$ cat config.mk
export PLATFORM = asap7
export DESIGN_NAME = tmr_seq_fsm_ctrl
export DESIGN_NICKNAME = d
export VERILOG_FILES = /design/src/rtl/tmr_seq_pkg.sv /design/src/rtl/tmr_majority_voter.sv /design/src/rtl/tmr_seq_fsm_ctrl.sv
export SDC_FILE = /design/constraint.sdc
export NUM_CORES = 1
export LEC_CHECK = 0
export ABC_CLOCK_PERIOD_IN_PS = 230
export BUFFER_PORTS_ARGS = -buffer_cell BUFx2_ASAP7_75t_R
export CAP_MARGIN = 20
export CORE_MARGIN = 1
export CORE_UTILIZATION = 35
export CORNER = TC
export DETAILED_ROUTE_END_ITERATION = 7
export PLACE_DENSITY = 0.76
export SYNTH_ARGS = -nofsm -noshare
export SYNTH_HDL_FRONTEND = slang
export SYNTH_SLANG_ARGS = --single-unit
export TNS_END_PERCENT = 30
$ cat constraint.sdc
# times in ps, capacitances in fF
create_clock -name clk_i -period 230 [get_ports clk_i]
set_input_delay 57.5 -clock clk_i [delete_from_list [all_inputs] [get_ports clk_i]]
set_output_delay 57.5 -clock clk_i [all_outputs]
set_load 1 [all_outputs]
$ cat src/rtl/tmr_seq_pkg.sv
// rtl/tmr_seq_pkg.sv - state encoding, symbols and next-state function for the TMR S1/S2 sequence recognizer
package tmr_seq_pkg;

    typedef enum logic [2:0] {
        ST_IDLE  = 3'd0,
        ST_S1_A  = 3'd1,
        ST_S1_B  = 3'd2,
        ST_S1_C  = 3'd3,
        ST_S2_A  = 3'd4,
        ST_S2_B  = 3'd5,
        ST_S2_C  = 3'd6,
        ST_ERROR = 3'd7
    } state_t;

    localparam logic [2:0] SYM_END  = 3'd0;
    localparam logic [2:0] SYM_S1_0 = 3'd1;
    localparam logic [2:0] SYM_S1_1 = 3'd2;
    localparam logic [2:0] SYM_S1_2 = 3'd3;
    localparam logic [2:0] SYM_S2_0 = 3'd4;
    localparam logic [2:0] SYM_S2_1 = 3'd5;
    localparam logic [2:0] SYM_S2_2 = 3'd6;

    // Next state for one qualified symbol. err_exit is where ERROR leaves to.
    function automatic state_t next_state(input state_t cur, input logic [2:0] d,
                                          input state_t err_exit);
        state_t n;
        n = ST_ERROR;
        case (cur)
            ST_IDLE: begin
                if (d == SYM_S1_0)      n = ST_S1_A;
                else if (d == SYM_S2_0) n = ST_S2_A;
                else                    n = ST_IDLE;
            end
            ST_S1_A: n = (d == SYM_S1_1) ? ST_S1_B : ST_ERROR;
            ST_S1_B: n = (d == SYM_S1_2) ? ST_S1_C : ST_ERROR;
            ST_S2_A: n = (d == SYM_S2_1) ? ST_S2_B : ST_ERROR;
            ST_S2_B: n = (d == SYM_S2_2) ? ST_S2_C : ST_ERROR;
            ST_S1_C, ST_S2_C: begin
                // A completed sequence may be followed directly by a new one.
                if (d == SYM_END)       n = ST_IDLE;
                else if (d == SYM_S1_0) n = ST_S1_A;
                else if (d == SYM_S2_0) n = ST_S2_A;
                else                    n = ST_ERROR;
            end
            ST_ERROR: n = err_exit;
            default:  n = err_exit;
        endcase
        return n;
    endfunction

endpackage

$ cat src/rtl/tmr_majority_voter.sv
// rtl/tmr_majority_voter.sv - bitwise 2-of-3 majority vote with copy-disagreement flag
module tmr_majority_voter #(
    parameter int unsigned W = 3
) (
    input  logic [W-1:0] a_i,
    input  logic [W-1:0] b_i,
    input  logic [W-1:0] c_i,
    output logic [W-1:0] vote_o,
    output logic         mismatch_o
);

    assign vote_o     = (a_i & b_i) | (b_i & c_i) | (a_i & c_i);
    // Two comparisons suffice: if a==b and b==c then all three agree.
    assign mismatch_o = (a_i != b_i) | (b_i != c_i);

endmodule

$ cat src/rtl/tmr_seq_fsm_ctrl.sv
// rtl/tmr_seq_fsm_ctrl.sv - triplicated S1/S2 sequence controller with scrubbing; TMR_SEQ_FAULT_INJECT_EN adds inj_stb_i/inj_sel_i/inj_mask_i
module tmr_seq_fsm_ctrl
    import tmr_seq_pkg::*;
#(
    parameter int unsigned CNT_W         = 16,
    parameter logic [2:0]  RESET_STATE_G = 3'd0
) (
    input  logic             clk_i,
    input  logic             rst_i,
    input  logic [2:0]       data_i,
    input  logic             valid_i,
    input  logic             clr_cnt_i,
`ifdef TMR_SEQ_FAULT_INJECT_EN
    input  logic             inj_stb_i,
    input  logic [1:0]       inj_sel_i,
    input  logic [2:0]       inj_mask_i,
`endif
    output logic [2:0]       state_o,
    output logic             seq1_done_o,
    output logic             seq2_done_o,
    output logic             error_o,
    output logic             mismatch_o,
    output logic [CNT_W-1:0] mismatch_cnt_o
);

    logic [2:0]       r0_q;
    logic [2:0]       r1_q;
    logic [2:0]       r2_q;
    logic [2:0]       vote;
    logic             copies_differ;
    state_t           v_state;
    state_t           nxt_state;
    logic [2:0]       nxt_bits;
    logic [2:0]       flip0;
    logic [2:0]       flip1;
    logic [2:0]       flip2;
    logic             seq1_q;
    logic             seq2_q;
    logic             mm_q;
    logic [CNT_W-1:0] cnt_q;

    tmr_majority_voter #(
        .W (3)
    ) u_voter (
        .a_i        (r0_q),
        .b_i        (r1_q),
        .c_i        (r2_q),
        .vote_o     (vote),
        .mismatch_o (copies_differ)
    );

    assign v_state = state_t'(vote);

    // Without a qualified symbol every copy reloads the voted value (scrub).
    assign nxt_state = valid_i ? next_state(v_state, data_i, state_t'(RESET_STATE_G))
                               : v_state;
    assign nxt_bits  = nxt_state;

`ifdef TMR_SEQ_FAULT_INJECT_EN
    always_comb begin
        flip0 = 3'd0;
        flip1 = 3'd0;
        flip2 = 3'd0;
        if (inj_stb_i) begin
            case (inj_sel_i)
                2'd0:    flip0 = inj_mask_i;
                2'd1:    flip1 = inj_mask_i;
                2'd2:    flip2 = inj_mask_i;
                default: ;
            endcase
        end
    end
`else
    assign flip0 = 3'd0;
    assign flip1 = 3'd0;
    assign flip2 = 3'd0;
`endif

    always_ff @(posedge clk_i) begin
        if (rst_i) begin
            r0_q   <= RESET_STATE_G;
            r1_q   <= RESET_STATE_G;
            r2_q   <= RESET_STATE_G;
            seq1_q <= 1'b0;
            seq2_q <= 1'b0;
            mm_q   <= 1'b0;
            cnt_q  <= '0;
        end else begin
            r0_q   <= nxt_bits ^ flip0;
            r1_q   <= nxt_bits ^ flip1;
            r2_q   <= nxt_bits ^ flip2;
            // Pulse lands in the same cycle the voted state shows S1_C / S2_C.
            seq1_q <= valid_i && (v_state == ST_S1_B) && (nxt_state == ST_S1_C);
            seq2_q <= valid_i && (v_state == ST_S2_B) && (nxt_state == ST_S2_C);
            mm_q   <= copies_differ;
            if (clr_cnt_i) begin
                cnt_q <= '0;
            end else if (copies_differ && (cnt_q != {CNT_W{1'b1}})) begin
                cnt_q <= cnt_q + 1'b1;
            end
        end
    end

    assign state_o        = vote;
    assign error_o        = (v_state == ST_ERROR);
    assign seq1_done_o    = seq1_q;
    assign seq2_done_o    = seq2_q;
    assign mismatch_o     = mm_q;
    assign mismatch_cnt_o = cnt_q;

endmodule

==> results of run 1 <==
[cell families (layout without fill, tap and decap cells)]
family          count (synthesis)  count (layout)  synth area share [%]
xor+xnor                        1               1                  2.16
compound gates                 16              16                  27.1
flops                           5               5                  19.6
buf+inv                        32              43                  31.8
other cells                     1              17                 0.588
simple gates                   15              15                  18.8
[worst paths after layout]
kind / start / end / slack, ps / depth (start not counted)
max: r2_q[2]$_SDFF_PP0_ / r2_q[0]$_SDFF_PP0_ / -4 / 7
min: rst_i / r2_q[0]$_SDFF_PP0_ / 37 / 2
max reg2reg: r2_q[2]$_SDFF_PP0_ / r2_q[0]$_SDFF_PP0_ / -4 / 7
min reg2reg: r2_q[0]$_SDFF_PP0_ / seq2_done_o$_SDFF_PP0_ / 92 / 3
[sequential cells by signal (all words and copies together), names as in the netlist]
name / cells
seq2_done_o: 1
r2_q: 3
seq1_done_o: 1
[cells in the mapped netlist, drive strengths merged]
master / number
INV: 12
AND4: 2
OA211: 6
BUF: 20
DFFHQN: 5
XNOR2: 1
OA21: 4
AND3: 3
AO21: 2
TIELO: 1
OR3: 4
NAND2: 2
OR4: 3
AOI211: 3
AOI221: 1
NOR2: 1
[what timing repair did]
item,CTS,global route
setup endpoints to repair,1,3
setup buffers,5,3
hold endpoints to repair,0,0
pin swaps,4,1
resized for setup,1,1
[through the flow]
step | utilization (%) | setup TNS (ps) | total power, W
6_report | 51.6 | -7.31 | 0.000104
5_1_grt | 51.6 | -24.3 | 0.000108
4_1_cts | 49.9 | -3.75 | 0.000101
3_5_place_dp | 46.1 | -21.4 | 0.0000697
3_3_place_gp | 46.1 | -20.6 | 0.0000695
2_1_floorplan | - | -2.70 | 0.0000645
[area by class of cell]
cell class                 count  area share, %
clock buffer                   4           2.88
inverter                      12           6.48
multi-input combinational     32           35.4
sequential                     5           14.4
tap                           32           9.22
tie                           17           7.35
timing repair buffer          27           24.2
[layer usage]
layer	vias up	share of wire [%]	routed length (um)
M7	-	0	0
M6	0	0	0
M5	0	6.7	10
M4	15	13	19
M3	37	46	69
M2	316	33	49
M1	257	-	-
[power breakdown]
part,leakage [nW],total (W),internal [W],switching (W)
Combinational,7.07,0.0000473,0.0000257,0.0000216
Sequential,1.12,0.0000295,0.0000283,0.00000120
Clock,0.273,0.0000277,0.0000174,0.0000103
[worst reg2reg max path: stages (launching register included)]
cell	delay, ps
DFFHQNx1	55
BUFx3	23
BUFx6f	20
INVx8	8
OR4x1	31
OA211x2	35
OA211x2	34
AOI211x1	16
==> run summary, run 1 <==
Diodes inserted: 0
clk buf depth: 2
WHS: 36.6 ps
Syn. warnings: 1
Worst IR Drop VDD: 0.00271 V
Die Area: 43.7 um2
Max Cap Violations: 0
crit path max fanout: 6
Tmin final: 234 ps
clock root buffer: BUFx2
CP bufs+invs: 3
GR Layer Usage M3: 7.71%
fmax: 4270 MHz
multi-input logic area: 3.59 um2
final instance area: 10.1 um2
CP arrival: 258 ps
Layout Skew: 1.47 ps
Crit-path slowest cell: DFFHQNx1
I/O pin count: 30
critical path class: reg2reg
M4 GRT Util: 2.35%
WL final: 150 um
Cell Area, Synth: 7.44 um2
number of DRC markers in iteration 0: 5
Buffers on Ports: 11
TritonRoute pass-1 iters: 2
Top Usage Layer GRT: M2
DP Worst Slack: -11.1 ps
RD Place Congestion: 0.485
vias: 625
final setup vio count: 3
H-tree depth: 1
share of cells above drive strength 1: 47.4%
Rows: 16
Hold Crit Class: in2reg
largest net degree at the start of global routing: 8
final std cells w/o fill: 129
Slew Viols, Final: 0
Initial Utilization: 37.9%
Via density: 4.84
Cells after DPL: 117
post-DR wirelength/cell: 1.16 um
cell mode on critical path: OA211x2
total CTS buffers: 3
clock sink total: 5
RSZ-0062 raised after global routing: true
Placed Area: 9.04 um2
area grow syn2layout: 36.1%
period utilisation layout: 102%
clock slew seen by the registers of the worst setup and hold paths: 12 ps
Req. time, crit path: 254 ps
critical path startpoint category: flip-flop
CP endpoint kind: flip-flop
# DRC: 0
Die Y: 6.61 um
chip width: 6.61 um
status: finished with violations
cell count after synthesis: 70
number of distinct library cells after synthesis: 22
core area: 19.6 um2
vias in the first global route: 575
top post-synthesis cells by area: DFFHQNx1 20%, BUFx2 17%, OA211x2 9.4%
Skew-Pair Late Insertion Delay: 35 ps
Layout Nets: 105
M2 usage: 7.77%
Seq. cell area: 1.46 um2
first-pass GRT wire length: 236 um
failing checks: setup timing
Routed Antenna Nets: 0
Worst path top cell family by delay: compound AO/OA/AOI/OAI gates
PwrDens: 10300 nW/um2
Least-Margin Pin Slew: 35.8 ps
CTS tree: built
static leakage: 8.47 nW
DPL Wire Length: 118 um
commonest non-fill, non-tap cells in the layout: 17 x TIELOx1, 14 x BUFx2, 13 x BUFx3
register area share after synthesis: 19.6%
Hold Vio Cnt, Final: 0
GR Util All Layers: 4.17%
Slew Limit Headroom: 88.8%
Synth Register Bits: 5
Syn Area/Cell: 0.106 um2
total grt overflow: 0
worst-path cell chain: BUFx3 -> BUFx6f -> INVx8 -> OR4x1 -> OA211x2 -> OA211x2 -> AOI211x1
CP peak stage delay: 55 ps
most common cell after layout, fill and taps aside: TIELOx1
share of Yosys cell area claimed by the top area cell type: 19.6%
hold_buf cts: 0
fillers: 117
PnR worst setup slack: -4.21 ps
post-synth top area cell: DFFHQNx1
Note: power is estimated with default switching activity, not from simulation.
==> inputs of run 2 (changes only) <==
--- a/config.mk
+++ b/config.mk
@@ -5,14 +5,14 @@
 export SDC_FILE = /design/constraint.sdc
 export NUM_CORES = 1
 export LEC_CHECK = 0
-export ABC_CLOCK_PERIOD_IN_PS = 230
+export ABC_CLOCK_PERIOD_IN_PS = 300
 export BUFFER_PORTS_ARGS = -buffer_cell BUFx2_ASAP7_75t_R
 export CAP_MARGIN = 20
 export CORE_MARGIN = 1
 export CORE_UTILIZATION = 35
 export CORNER = TC
 export DETAILED_ROUTE_END_ITERATION = 7
-export PLACE_DENSITY = 0.76
+export PLACE_DENSITY = 0.73
 export SYNTH_ARGS = -nofsm -noshare
 export SYNTH_HDL_FRONTEND = slang
 export SYNTH_SLANG_ARGS = --single-unit
==> constraint.sdc (replaced) <==
# times in ps, capacitances in fF
create_clock -name clk_i -period 300 [get_ports clk_i]
set_input_delay 75 -clock clk_i [delete_from_list [all_inputs] [get_ports clk_i]]
set_output_delay 75 -clock clk_i [all_outputs]
set_load 1 [all_outputs]
==> run summary, run 2 (synthesis results as in run 1) <==
Tmin final: 286 ps
GR Util All Layers: 3.76% (-0.41 points)
critical path startpoint category: flip-flop
Via density: 5.10 (+5.4%)
WL final: 128 um (-15%)
CTS tree: built
Crit-path slowest cell: DFFHQNx1
total power: 0.0000703 W (-33%)
I/O pin count: 30 (unchanged)
post-DR wirelength/cell: 1.11 um (-4.3%)
Slew Viols, Final: 0 (unchanged)
most common cell after layout, fill and taps aside: TIELOx1
DRT M2 WL: 41 um (-16%)
clock slew seen by the registers of the worst setup and hold paths: 12 ps (about the same)
DPL Wire Length: 110 um (-7.3%)
Routed Antenna Nets: 0 (unchanged)
commonest non-fill, non-tap cells in the layout: 17 x TIELOx1, 15 x BUFx2, 10 x INVx1
vias: 587 (-6.1%)
worst-path cell chain: BUFx3 -> OR3x1 -> INVx1 -> BUFx2
top register by number of flip-flops: r2_q
WL M4: 22 um (+16%)
Hold Crit Class: in2reg
CP peak stage delay: 80 ps (+25 ps)
first-pass GRT wire length: 211 um (-11%)
share of cells above drive strength 1: 37.3% (-10 points)
chip width: 6.61 um (unchanged)
Placed Area: 8.34 um2 (-7.7%)
vias in the first global route: 577 (+0.35%)
clock root buffer: BUFx2
clock sink total: 5 (unchanged)
CP bufs+invs: 3 (unchanged)
Buffers on Ports: 11 (unchanged)
Layout Nets: 91 (-13%)
total CTS buffers: 3 (unchanged)
critical path class: reg2out
post-CTS sizing: 0 (-1)
crit path max fanout: 5 (-1)
area grow syn2layout: 16.1%
RD Place Congestion: 0.473 (-2.3%)
final std cells w/o fill: 115 (-11%)
PwrDens: 8150 nW/um2 (-21%)
Slew Limit Headroom: 73.0% (-16 points)
Post-CTS Setup Repair Bufs: 0 (-5)
Die Area: 43.7 um2 (unchanged)
clk buf depth: 2 (unchanged)
core area: 19.6 um2 (unchanged)
Cells after DPL: 111 (-5.1%)
M3 Wirelength: 53 um (-23%)
Least-Margin Pin Slew: 86.3 ps (+50.5 ps)
Initial Utilization: 37.9% (unchanged)
Hold Vio Cnt, Final: 0 (unchanged)
WHS: 56.1 ps (+19.5 ps)
final instance area: 8.63 um2 (-15%)
max reg flops: 3 (unchanged)
Diodes inserted: 0 (unchanged)
Max Cap Violations: 0 (unchanged)
CP arrival: 211 ps (-47 ps)
hold_buf cts: 0 (unchanged)
Req. time, crit path: 225 ps (-29 ps)
Die Y: 6.61 um (unchanged)
static leakage: 6.00 nW (-29%)
Skew-Pair Late Insertion Delay: 35 ps (about the same)
H-tree depth: 1 (unchanged)
largest net degree at the start of global routing: 12 (+4)
# DRC: 0 (unchanged)
final setup vio count: 0 (-3)
CP endpoint kind: primary output
period utilisation layout: 95.4%
Final TNS setup: 0 ps (+7.31 ps)
Layout Skew: 1.42 ps (-0.0502 ps)
Rows: 16 (unchanged)
Worst IR Drop VDD: 0.00200 V (-26%)
status: finished, final reports clean
TritonRoute pass-1 iters: 2 (unchanged)
Worst path top cell family by delay: flip-flops
fmax: 3490 MHz
RSZ-0062 raised after global routing: false
total grt overflow: 0 (unchanged)
fillers: 118 (+0.85%)
number of DRC markers in iteration 0: 12 (+7)
[run 2: changes by cell type in the layout (fill, tap and decap cells not counted)]
| cell | delta |
|---|---|
| AND3x2 | -1 |
| BUFx2 | +1 |
| AND3x1 | +1 |
| BUFx6f | -4 |
| BUFx3 | -11 |
[run 2: per-stage QoR]
step | utilization, % | setup WS [ps]
2_1_floorplan | - | 66.5
3_3_place_gp | 42.6 | 40.2
3_5_place_dp | 42.6 | 39.8
4_1_cts | 44.0 | 12.8
5_1_grt | 44.0 | 6.31
6_report | 44.0 | 13.8
[run 2: worst paths after layout]
kind | startpoint | end | slack (ps) | cells past startpoint
max | r2_q[2]$_SDFF_PP0_ | error_o | 14 | 4
max reg2reg | r2_q[2]$_SDFF_PP0_ | r2_q[2]$_SDFF_PP0_ | 46 | 5
min | rst_i | r2_q[0]$_SDFF_PP0_ | 56 | 2
min reg2reg | r2_q[0]$_SDFF_PP0_ | r2_q[0]$_SDFF_PP0_ | 91 | 1
[run 2: layout make-up]
cell class / count / area, um2 / area share [%]
repair buffers: 13 / 0.977 / 11.3
well taps: 32 / 0.933 / 10.8
multi-input cells: 32 / 3.57 / 41.4
inverters: 12 / 0.656 / 7.60
tie cells: 17 / 0.744 / 8.61
clock buffers: 4 / 0.292 / 3.38
flip-flops and latches: 5 / 1.46 / 16.9
[run 2: power by group]
group          total (W)  internal (W)  switching, W
registers      0.0000254     0.0000217    0.00000368
logic          0.0000238     0.0000122     0.0000116
clock network  0.0000211     0.0000133    0.00000781
total          0.0000703     0.0000472     0.0000231
[run 2: worst register-to-register path, stage delays in order (launching register included)]
cell and delay [ps]:
DFFHQNx1 82, BUFx3 38, XNOR2x2 39, OR3x1 29, OA211x2 39, AOI211x1 15
[run 2: per-layer routing]
| layer | up-vias | GRT usage, % | part of all wire [%] |
|---|---|---|---|
| M7 | - | 0 | 0 |
| M6 | 0 | 0 | 0 |
| M5 | 0 | 2.81 | 8.6 |
| M4 | 17 | 3.53 | 17 |
| M3 | 37 | 6.06 | 41 |
| M2 | 304 | 6.55 | 32 |
| M1 | 229 | - | - |
==> inputs of run 3 (changes only) <==
==> constraint.sdc (replaced) <==
# times in ps, capacitances in fF
create_clock -name clk_i -period 300 [get_ports clk_i]
set_input_delay 75 -clock clk_i [delete_from_list [all_inputs] [get_ports clk_i]]
set_output_delay 75 -clock clk_i [all_outputs]
set_load 5 [all_outputs]
==> run summary, run 3 (synthesis results as in run 1) <==
status: finished, final reports clean
WL final: 128 um (unchanged)
Layout Nets: 90 (-1.1%)
Hold Crit Class: in2reg
Post-CTS Setup Repair Bufs: 0 (unchanged)
RR Endpoint: seq2_done_o$_SDFF_PP0_
CP bufs+invs: 3 (unchanged)
worst-path cell chain: BUFx3 -> OR3x1 -> INVx1 -> BUFx2
Req. time, crit path: 225 ps (about the same)
clock share of power: 27.4% (-2.6 points)
GR Util All Layers: 3.93% (+0.17 points)
Rows: 16 (unchanged)
Gate power share: 39.4% (+5.5 points)
Cells after DPL: 110 (-0.90%)
clk buf depth: 2 (unchanged)
WL M4: 26 um (+18%)
Least-Margin Pin Slew: 93.3 ps (+6.94 ps)
PwrDens: 9050 nW/um2 (+11%)
clock slew seen by the registers of the worst setup and hold paths: 12 ps (about the same)
Die Y: 6.61 um (unchanged)
fin util: 43.7% (-0.37 points)
worst r2r src: r2_q[1]$_SDFF_PP0_
Worst IR Drop VDD: 0.00226 V (+13%)
commonest non-fill, non-tap cells in the layout: 17 x TIELOx1, 15 x BUFx2, 10 x INVx1
number of DRC markers in iteration 0: 4 (-8)
Int Power: 0.0000469 W (-0.70%)
critical path class: reg2out
Tmin final: 290 ps (+3.62 ps)
HP Start: rst_i
internal reg-to-reg setup slack: 53 ps (+8 ps)
total power: 0.0000775 W (+10%)
I/O pin count: 30 (unchanged)
total grt overflow: 0 (unchanged)
fillers: 120 (+1.7%)
Skew-Pair Late Insertion Delay: 35 ps (about the same)
CP endpoint kind: primary output
M3 Wirelength: 51 um (-3.8%)
hold endpoint: r2_q[2]$_SDFF_PP0_
Worst path top cell family by delay: flip-flops
clock sink total: 5 (unchanged)
Hold Vio Cnt, Final: 0 (unchanged)
Seq pwr share: 33.2% (-2.9 points)
Layout Skew: 1.42 ps (+0.00189 ps)
area grow syn2layout: 15.1%
Psw: 0.0000306 W (+32%)
clock root buffer: BUFx2
final std cells w/o fill: 114 (-0.87%)
Max Cap Violations: 0 (unchanged)
# DRC: 0 (unchanged)
Initial Utilization: 37.9% (unchanged)
switching share of power: 39.5% (+6.6 points)
first-pass GRT wire length: 213 um (+0.95%)
DPL Wire Length: 107 um (-2.1%)
crit path max fanout: 5 (unchanged)
post-DR wirelength/cell: 1.12 um (+0.88%)
vias: 551 (-6.1%)
Hold Path Stages: 2 (unchanged)
top register by number of flip-flops: r2_q
CP arrival: 215 ps (+4 ps)
final setup vio count: 0 (unchanged)
Worst Reg2Reg Path Length in Cells: 5 (unchanged)
Diodes inserted: 0 (unchanged)
critical path startpoint category: flip-flop
hold_buf cts: 0 (unchanged)
chip width: 6.61 um (unchanged)
share of cells above drive strength 1: 37.8% (+0.46 points)
vias in the first global route: 551 (-4.5%)
period utilisation layout: 96.6% (+1.2 points)
Via density: 4.83 (-5.3%)
RSZ-0062 raised after global routing: false
Slew Limit Headroom: 70.8% (-2.2 points)
Final TNS setup: 0 ps (unchanged)
fmax: 3450 MHz (-1.2%)
CTS tree: built
DP Worst Slack: 39.1 ps (-0.693 ps)
post-CTS sizing: 0 (unchanged)
Buffers on Ports: 11 (unchanged)
Crit-path slowest cell: DFFHQNx2
H-tree depth: 1 (unchanged)
Slew Viols, Final: 0 (unchanged)
DRT M2 WL: 37 um (-9.8%)
CP peak stage delay: 78 ps (about the same)
core area: 19.6 um2 (unchanged)
RD Place Congestion: 0.473 (-0.17%)
static leakage: 5.91 nW (-1.4%)
most common cell after layout, fill and taps aside: TIELOx1
total CTS buffers: 3 (unchanged)
Die Area: 43.7 um2 (unchanged)
max reg flops: 3 (unchanged)
largest net degree at the start of global routing: 12 (unchanged)
TritonRoute pass-1 iters: 2 (unchanged)
Routed Antenna Nets: 0 (unchanged)
PnR worst setup slack: 10.2 ps (-3.62 ps)
==> run 3: changes by cell type in the layout (fill, tap and decap cells not counted) <==
cell,change
DFFHQNx2,+1
BUFx3,-1
DFFHQNx1,-1
==> run 3: worst reg2reg max path: cells and delay by family (launching register included) <==
kind            cells  stage delay, ps
compound gates      2              65
simple gates        2              78
buf+inv             1               9
flops               1              85
==> run 3: routing by layer <==
layer / global-route usage, % / vias up / part of all wire [%]
M4: 3.82 / 17 / 20
M1: - / 227 / -
M2: 6.83 / 258 / 29
M6: 0 / 0 / 0
M5: 3.71 / 0 / 9.4
M3: 5.69 / 49 / 40
M7: 0 / - / 0
==> run 3: metrics by stage <==
stage / hold WS [ps] / area, um2
4_1_cts: 55.0 / 8.54
3_3_place_gp: 89.3 / 8.25
2_1_floorplan: 71.5 / 8.14
6_report: 55.0 / 8.56
3_5_place_dp: 90.7 / 8.25
5_1_grt: 54.2 / 8.56
==> run 3: final cells by class <==
class / count / area (um2) / share of cell area, %
Inverter: 12 / 0.656 / 7.67
Multi-Input combinational cell: 32 / 3.57 / 41.7
Tap cell: 32 / 0.933 / 10.9
Sequential cell: 5 / 1.47 / 17.2
Clock buffer: 4 / 0.292 / 3.41
Timing Repair Buffer: 12 / 0.889 / 10.4
Tie cell: 17 / 0.744 / 8.69
==> run 3: power groups by stage <==
stage	clock network (W)	registers (W)	logic (W)
4_1_cts	0.0000215	0.0000256	0.0000305
6_report	0.0000212	0.0000257	0.0000305
3_3_place_gp	0	0.0000261	0.0000303
5_1_grt	0.0000229	0.0000259	0.0000319
3_5_place_dp	0	0.0000261	0.0000304
2_1_floorplan	0	0.0000230	0.0000346
==> run 3: how the worst max path moves through the flow <==
stage / startpoint / to / depth (start not counted)
floorplan: r2_q[2]$_SDFF_PP0_ / seq2_done_o$_SDFF_PP0_ / 6
global placement: data_i[1] / seq2_done_o$_SDFF_PP0_ / 6
detailed placement: data_i[1] / seq2_done_o$_SDFF_PP0_ / 6
CTS: r2_q[2]$_SDFF_PP0_ / error_o / 4
global route: r2_q[2]$_SDFF_PP0_ / error_o / 4
finish: r2_q[2]$_SDFF_PP0_ / error_o / 4
